<file path="src/rtl/alu_control.sv">
// alu_control: registered ALU operation decoder for the RV32 datapath
// Ports:
//   clk          rising-edge clock
//   rst          asynchronous active-high reset
//   instruccion  instruction word (only bit 30 and bits 14:12 are decoded)
//   ALU_OP       operation class from the main decoder
//   in_valid     instruccion/ALU_OP valid this cycle
//   alu_inst     registered op select: 00 ADD, 01 SUB, 10 AND, 11 OR
//   out_valid    alu_inst/illegal reflect an input accepted on the previous edge
//   illegal      registered flag for unsupported ALU_OP/funct3 combinations
module alu_control #(
    parameter int width_instruction = 32
) (
    input  logic                         clk,
    input  logic                         rst,
    input  logic [width_instruction-1:0] instruccion,
    input  logic [1:0]                   ALU_OP,
    input  logic                         in_valid,
    output logic [1:0]                   alu_inst,
    output logic                         out_valid,
    output logic                         illegal
);
    logic [2:0] funct3;
    logic       f7b5;
    logic [1:0] dec_inst;
    logic       dec_ill;
    logic       unused_bits;
    assign funct3 = instruccion[14:12];
    assign f7b5   = instruccion[30];
    assign unused_bits = &{1'b0, instruccion};
    // R-type only supports funct3 000 (ADD/SUB), 110 (OR) and 111 (AND)
    assign dec_ill  = ALU_OP == 2'b11 || (ALU_OP == 2'b10 && funct3 != 3'b000 && funct3[2:1] != 2'b11);
    assign dec_inst = ALU_OP == 2'b01 ? 2'b01 :
                      ALU_OP != 2'b10 ? 2'b00 :
                      funct3 == 3'b000 ? {1'b0, f7b5} :
                      funct3 == 3'b111 ? 2'b10 :
                      funct3 == 3'b110 ? 2'b11 : 2'b00;
    always_ff @(posedge clk or posedge rst) begin
        if (rst) begin
            alu_inst  <= 2'b00;
            illegal   <= 1'b0;
            out_valid <= 1'b0;
        end else begin
            out_valid <= in_valid;
            if (in_valid) begin
                alu_inst <= dec_inst;
                illegal  <= dec_ill;
            end
        end
    end
endmodule

</file>
<file path="config.mk">
export PLATFORM = ihp-sg13g2
export DESIGN_NAME = alu_control
export DESIGN_NICKNAME = d
export VERILOG_FILES = /design/src/rtl/alu_control.sv
export SDC_FILE = /design/constraint.sdc
export NUM_CORES = 1
export LEC_CHECK = 0
export BUFFER_PORTS_ARGS = -buffer_cell sg13g2_buf_2
export CORE_AREA = 20 20 83 86
export DETAILED_ROUTE_END_ITERATION = 7
export DIE_AREA = 0 0 103 106
export HOLD_SLACK_MARGIN = 0.06
export PLACE_DENSITY = 0.36
export SLEW_MARGIN = 20
export SYNTH_ARGS = -nofsm -noshare
export SYNTH_HDL_FRONTEND = slang
export SYNTH_SLANG_ARGS = --single-unit
</file>
<file path="constraint.sdc">
create_clock -name clk -period 0.8 [get_ports clk]
set_input_delay 0 -clock clk [delete_from_list [all_inputs] [get_ports clk]]
set_output_delay 0 -clock clk [all_outputs]
set_load 0.02 [all_outputs]
</file>
==> results of run 1 <==
-- cells in the final DEF, fill, tap and decap left out, drive strengths merged --
| master | Yosys | final |
|---|---|---|
| o21ai | 3 | 3 |
| nand3 | 1 | 1 |
| buf | 0 | 15 |
| nand3b | 1 | 1 |
| inv | 4 | 4 |
| nor2 | 1 | 1 |
| dlygate4sd3 | 0 | 1 |
| a21oi | 2 | 2 |
| nor3 | 1 | 1 |
| and2 | 2 | 2 |
| a22oi | 1 | 1 |
| dfrbpq | 4 | 4 |
| nor2b | 3 | 3 |
-- cell type report --
type,count,area (um2)
timing repair buffer,13,125.2
multi-input combinational,15,143.3
inverter,4,21.77
sequential,4,196.0
clock buffer,3,27.22
fill,284,3260
-- kinds of logic (layout without fill, tap and decap cells) --
logic type,after synthesis,count (layout),synth area share (%)
simple gates,9,9,24.12
compound gates,6,6,15.57
buf+inv,4,20,6.031
flops,4,4,54.28
-- layer usage --
layer   global-route usage (%)  vias to the layer above
Metal1                       -                      111
Metal2                   2.115                       85
Metal3                   3.160                        0
Metal4                       0                        0
Metal5                       0                        -
-- cell usage after synthesis, drive strengths merged --
library cell,number
nand3,1
inv,4
dfrbpq,4
nor2,1
a21oi,2
nor2b,3
a22oi,1
and2,2
nor3,1
o21ai,3
nand3b,1
-- power by group through the flow --
stage	Sequential [uW]	Combinational [uW]	Clock, uW
after floorplan	298	21.0	0
after global placement	290	62.8	0
after detailed placement	290	62.7	0
after CTS	288	65.7	128
after global routing	289	71.8	142
final	288	63.5	124
-- stage by stage --
step	instances	instance area, um2	worst slack, ps	power (uW)
CTS	39	513.5	115.4	481.6
finish	39	513.5	121.1	475.0
global placement	35	469.9	318.1	352.8
floorplan	23	361.1	271.4	318.7
global route	39	513.5	54.08	502.9
detailed placement	35	469.9	318.9	352.8
-- worst max-delay path: cells and delay by family --
| family | cells | cell delay (ps) |
|---|---|---|
| buffers and inverters | 2 | 460 |
| AOI/OAI and AO/OA | 1 | 60 |
| and+or+nand+nor | 2 | 180 |
-- flip-flops by register name, summed over array words and instances (netlist names) --
signal,flops
out_valid,1
alu_inst,2
illegal,1
-- how the worst max path moves through the flow --
stage | to | depth (start not counted) | slack [ps] | start
6_report | illegal | 5 | 120 | in_valid
5_1_grt | alu_inst[0] | 5 | 50 | in_valid
4_1_cts | alu_inst[0] | 5 | 120 | in_valid
3_5_place_dp | illegal | 4 | 320 | instruccion[14]
3_3_place_gp | illegal | 4 | 320 | instruccion[14]
2_1_floorplan | illegal | 3 | 270 | illegal
==> metrics, run 1 <==
routability cong.=0.5271; Yosys cell types=12; # DRC=0; CTS Sinks=4; DR top layer=Metal3; post-synthesis register bit count=4; DR WL Metal4=0 um; Crit-path slowest cell=dlygate4sd3_1; register area share after synthesis=54.28%; r2r startpoint=illegal; Mapped Cells=23; Vias=196; largest net degree at the start of global routing=8; Worst Reg-to-Reg Cells=3; setup bufs post-CTS=0; max-fanout violation count=0; # H-tree levels=1; top post-synthesis cells by area=dfrbpq_1 (54%), o21ai_1 (7.5%), inv_1 (6.0%), a21oi_1 (5.0%), and2_1 (5.0%); n_taps=0; Max Buffers Root-to-Sink=2; chip height=106 um; post-synthesis area per instance=15.70 um2; worst path arrival time=700 ps; worst path cell trace=dlygate4sd3_1, buf_2, nor2b_1, a21oi_1, and2_1; WL per Instance=23.08 um; NetSw=85.95 uW; Post-CTS Hold Buffers=1; Synth area leader=dfrbpq_1; Crit path required time=820 ps; Seq pwr share=60.5%; P per Cell Area=925.1 nW/um2; CTS tree=built; post-route ant nets=0; critical path's largest stage delay=360 ps; Clock Tree Root=buf_2; initial DRC count=4; status=finished, final reports clean; worst vdd ir=0.001953 V; R2R Setup Slk=310 ps; GRT Residual Overflow=0; final hold slack=78.08 ps; fin crit share=84.87%; PortBufs=12; Worst-Skew Late Latency=130 ps; Max Slew Vio Count=0; RR Endpoint=illegal; 1st-pass router iterations=2; P_int=388.9 uW; GR Util All Layers=1.368%; Metal3 wire len=623 um; RSZ-0062 raised after global routing=false; WL final=900 um; wire length on Metal2=276 um; share of layout cells above drive strength 1=41.03%; Final Hold Viols=0; Hold WC Path Type=input port to flip-flop; Final Skew=0 ps; Net Sw Frac=18.09%; # nets final=78; Max-cap violations=0; Worst Tran Pin Value=99.91 ps; Final min period=678.9 ps; Worst Hold Depth=3; utilization after layout=13.61%; PostCTS Resize Cnt=0; top cell type's share of synthesized area=54.28%; Comb pwr share=13.4%; TritonCTS Buffers=3; vias in the first global route=254; antenna cells=0; first-pass GRT wire length=1418 um; via/cell ratio=5.026; fmax=1473 MHz; endpoint class of the critical path=flip-flop; die area=10920 um2; hold path start=instruccion[12]; Top Ports=41; clock-pin slew of the registers on the worst-case setup and hold paths=30 ps; antenna violations before repair=0; CP Class=input port to flip-flop; Syn Nets=60; Pleak=0.2050 uW; Startpoint Class=input port; Synthesis Warnings=1; clock share of power=26.1%; Sum Neg Setup Slack=0 ps; P&R area growth vs syn=42.21%; core area=3774 um2; Die W=103 um; area of the mapped netlist=361.1 um2; worst hold path endpoint=alu_inst[0]; top fanout value on the critical path=7; Setup violations, final=0; FP Rows=16; Slew Limit Headroom=96.02%; Initial Util=9.567%
Power figures use the tool's default switching activity.
==> run 2: changes to the inputs <==
--- a/config.mk
+++ b/config.mk
@@ -10,7 +10,7 @@
 export DETAILED_ROUTE_END_ITERATION = 7
 export DIE_AREA = 0 0 103 106
 export HOLD_SLACK_MARGIN = 0.06
-export PLACE_DENSITY = 0.36
+export PLACE_DENSITY = 0.35
 export SLEW_MARGIN = 20
 export SYNTH_ARGS = -nofsm -noshare
 export SYNTH_HDL_FRONTEND = slang
==> metrics, run 2 (synthesized netlist as in run 1, its figures left out) <==
worst path arrival time=690 ps; CP Class=input port to flip-flop; Max Buffers Root-to-Sink=2; CTS tree=built; antenna violations before repair=0; max-fanout violation count=0; post-route ant nets=0; PostCTS Resize Cnt=0; chip height=106 um; vias in the first global route=256; Final Skew=0 ps; Worst Reg-to-Reg Cells=3; Worst-Skew Late Latency=130 ps; status=finished, final reports clean; TritonCTS Buffers=3; setup bufs post-CTS=0; # nets final=78; commonest non-fill, non-tap cell in the layout=buf_2; Worst Hold Depth=3; antenna cells=0; 1st-pass router iterations=3; Final min period=686.7 ps; final hold slack=77.82 ps; RSZ-0062 raised after global routing=false; critical path's largest stage delay=340 ps; Initial Util=9.567%; n_taps=0; CTS Sinks=4; hpwl dp=782 um; via/cell ratio=5.154; top fanout value on the critical path=7; most frequent cells in the layout=buf_2 (15), inv_1 (4), dfrbpq_1 (4), o21ai_1 (3); Pleak=0.2027 uW; die area=10920 um2; Startpoint Class=input port; fin crit share=85.84%; share of layout cells above drive strength 1=41.03%; Top reg by flops=alu_inst; Slew Limit Headroom=95.59%; Vias=201; P per Cell Area=923.9 nW/um2; Hold WC Path Type=input port to flip-flop; max reg flops=2; Crit-path slowest cell=dlygate4sd3_1; fmax=1456 MHz; clock-pin slew of the registers on the worst-case setup and hold paths=30 ps; # DRC=0; first-pass GRT wire length=1440 um; Max-cap violations=0; Clock Tree Root=buf_2; worst vdd ir=0.001761 V; WL final=905 um; WL per Instance=23.21 um; # H-tree levels=1; endpoint class of the critical path=flip-flop; Max Slew Vio Count=0; P&R area growth vs syn=42.21%; core area=3774 um2; Final Hold Viols=0; largest net degree at the start of global routing=8; Crit path required time=810 ps; GRT Residual Overflow=0; FP Rows=16; routability cong.=0.5286; Die W=103 um; PortBufs=12; GR Util All Layers=1.358%; worst path cell trace=dlygate4sd3_1, buf_2, nor2b_1, a22oi_1, o21ai_1; Setup violations, final=0; Sum Neg Setup Slack=0 ps; initial DRC count=5; registers with the most flip-flops=alu_inst x2, illegal x1, out_valid x1; Top Ports=41; Worst Tran Pin Value=110.6 ps
==> run 2: through the flow <==
| stage | instance area (um2) | power (uW) | utilization, % | worst slack (ps) | cells |
|---|---|---|---|---|---|
| 2_1_floorplan | 361.1 | 318.7 | - | 271.4 | 23 |
| 3_3_place_gp | 469.9 | 352.8 | 12.45 | 313.5 | 35 |
| 3_5_place_dp | 469.9 | 352.7 | 12.45 | 314.3 | 35 |
| 4_1_cts | 513.5 | 481.2 | 13.61 | 109.6 | 39 |
| 5_1_grt | 513.5 | 498.3 | 13.61 | 47.81 | 39 |
| 6_report | 513.5 | 474.4 | 13.61 | 113.3 | 39 |
==> run 2: what timing repair did <==
| item | CTS | global route |
|---|---|---|
| endpoints found under the hold margin | 2 | 0 |
| setup endpoints to repair | 0 | 0 |
| hold buffers | 1 | 0 |
==> run 2: area by class of cell <==
type,instances,area [um2]
Clock buffer,3,27.22
Fill cell,296,3260
Inverter,4,21.77
Multi-Input combinational cell,15,143.3
Sequential cell,4,196.0
Timing Repair Buffer,13,125.2
==> run 2: final timing paths <==
check,endpoint,slack [ps],start
setup / recovery,alu_inst[0],110,in_valid
hold / removal,alu_inst[0],80,instruccion[12]
setup reg to reg,illegal,310,illegal
hold reg to reg,alu_inst[1],300,alu_inst[1]
max in group asynchronous,illegal,640,rst
min in group asynchronous,alu_inst[0],140,rst
==> run 2: where the power goes <==
group          total [uW]  switching (uW)  internal [uW]
Sequential            288            3.89            284
Combinational        63.5            31.4           32.1
Clock                 123            50.0           73.1
==> run 2: critical path, delay by kind of cell <==
family | cells | cell delay (ps)
and+or+nand+nor | 1 | 130
buffers and inverters | 2 | 440
AOI/OAI and AO/OA | 2 | 110
==> run 2: layer usage <==
| metal | global-route usage [%] | routed length [um] | up-vias |
|---|---|---|---|
| Metal4 | 0 | 0 | 0 |
| Metal1 | - | - | 111 |
| Metal3 | 3.292 | 622 | 0 |
| Metal2 | 1.885 | 282 | 90 |
| Metal5 | 0 | 0 | - |
==> run 3: changes to the inputs <==
--- a/config.mk
+++ b/config.mk
@@ -11,6 +11,7 @@
 export DIE_AREA = 0 0 103 106
 export HOLD_SLACK_MARGIN = 0.06
 export PLACE_DENSITY = 0.35
+export RECOVER_POWER = 100
 export SLEW_MARGIN = 20
 export SYNTH_ARGS = -nofsm -noshare
 export SYNTH_HDL_FRONTEND = slang
==> metrics, run 3 (synthesized netlist as in run 1, its figures left out) <==
status=finished, final reports clean; Startpoint Class=input port; Non-Filler Instances=39; PortBufs=12; max reg flops=2; hpwl dp=782 um; P per Cell Area=930.7 nW/um2; endpoint class of the critical path=flip-flop; n_taps=0; 1st-pass router iterations=3; most frequent cells in the layout=buf_2 (11), inv_1 (4), dfrbpq_1 (4), buf_1 (4), o21ai_1 (3); FP Rows=16; Die W=103 um; Worst Hold Depth=3; Vias=204; Slew Limit Headroom=95.59%; Top reg by flops=alu_inst; Final min period=686.9 ps; Setup violations, final=0; top fanout value on the critical path=7; worst vdd ir=0.001759 V; final worst slack=113.2 ps; R2R Setup Slk=320 ps; Metal3 Usage GRT=3.292%; setup bufs post-CTS=0; # DRC=0; Max Slew Vio Count=0; worst hold path endpoint=alu_inst[0]; Place WS=314.3 ps; Clock Tree Root=buf_2; Hold WC Path Type=input port to flip-flop; Metal2 Use GR=1.885%; clock-pin slew of the registers on the worst-case setup and hold paths=30 ps; Final Skew=0 ps; P&R area growth vs syn=40.20%; Max Buffers Root-to-Sink=2; Top Ports=41; WL per Instance=23.03 um; registers with the most flip-flops=alu_inst x2, illegal x1, out_valid x1; fmax=1456 MHz; RSZ-0062 raised after global routing=false; first-pass GRT wire length=1440 um; worst path arrival time=690 ps; hold path start=instruccion[12]; antenna cells=0; most used routing layer in global routing=Metal3; CTS tree=built; GR Util All Layers=1.358%; Initial Util=9.567%; Crit path required time=810 ps; Final Hold Viols=0; fin crit share=85.86%; GRT Residual Overflow=0; RR Endpoint=illegal; chip height=106 um; Max-cap violations=0; Pleak=0.2028 uW; Metal4 Usage GRT=0%; initial DRC count=8; share of layout cells above drive strength 1=30.77%; CP Class=input port to flip-flop; Worst Reg-to-Reg Cells=3; via/cell ratio=5.231; Worst Tran Pin Value=110.6 ps; Worst-Skew Late Latency=130 ps; die area=10920 um2; Inst Count DP=35; # H-tree levels=1; Sum Neg Setup Slack=0 ps; largest net degree at the start of global routing=8; CTS Sinks=4; WL final=898 um; core area=3774 um2; antenna violations before repair=0; post-route ant nets=0; max-fanout violation count=0; r2r startpoint=illegal; TritonCTS Buffers=3; # nets final=78; vias in the first global route=256; commonest non-fill, non-tap cell in the layout=buf_2; routability cong.=0.5286
[run 3: cell count changes in the layout (fill, tap and decap cells not counted)]
cell,change
buf_1,+4
buf_2,-4
[run 3: worst max-delay path by stage]
| stage | startpoint | endpoint | cells past startpoint |
|---|---|---|---|
| after floorplan | illegal | illegal | 3 |
| after global placement | illegal | illegal | 3 |
| after detailed placement | illegal | illegal | 3 |
| after CTS | in_valid | alu_inst[0] | 5 |
| after global routing | in_valid | alu_inst[0] | 5 |
| final | in_valid | alu_inst[0] | 5 |
[run 3: repair_timing]
| action | CTS | global route |
|---|---|---|
| gates resized for setup | 0 | 0 |
| hold buffers | 1 | 0 |
| hold endpoints to repair | 2 | 0 |
[run 3: cell type report]
class	count	area [um2]
clock buffer	3	27.22
fill	296	3268
inverter	4	21.77
sequential	4	196.0
multi-input combinational	15	143.3
timing repair buffer	13	117.9
[run 3: critical path, cell delays in order]
cell and delay [ps]:
dlygate4sd3_1 340, buf_2 100, nor2b_1 130, a22oi_1 70, o21ai_1 40
[run 3: power by group]
| group | switching [uW] | internal, uW | total [uW] |
|---|---|---|---|
| logic | 31.4 | 29.3 | 60.7 |
| registers | 3.60 | 284 | 287 |
| clock network | 49.9 | 73.1 | 123 |
[run 3: metal layers]
metal,vias to the layer above,part of all wire (%),routed length [um]
Metal3,0,69,616
Metal2,93,31,281
Metal1,111,-,-
Metal5,-,0,0
Metal4,0,0,0
[run 3: through the flow]
| step | util, % | hold WS (ps) | cell area (um2) | power (uW) |
|---|---|---|---|---|
| 6_report | 13.41 | 77.97 | 506.2 | 471.2 |
| 4_1_cts | 13.61 | 75.30 | 513.5 | 481.2 |
| 5_1_grt | 13.41 | 89.58 | 506.2 | 495.8 |
| 2_1_floorplan | - | 32.23 | 361.1 | 318.7 |
| 3_3_place_gp | 12.45 | 138.3 | 469.9 | 352.8 |
| 3_5_place_dp | 12.45 | 138.2 | 469.9 | 352.7 |
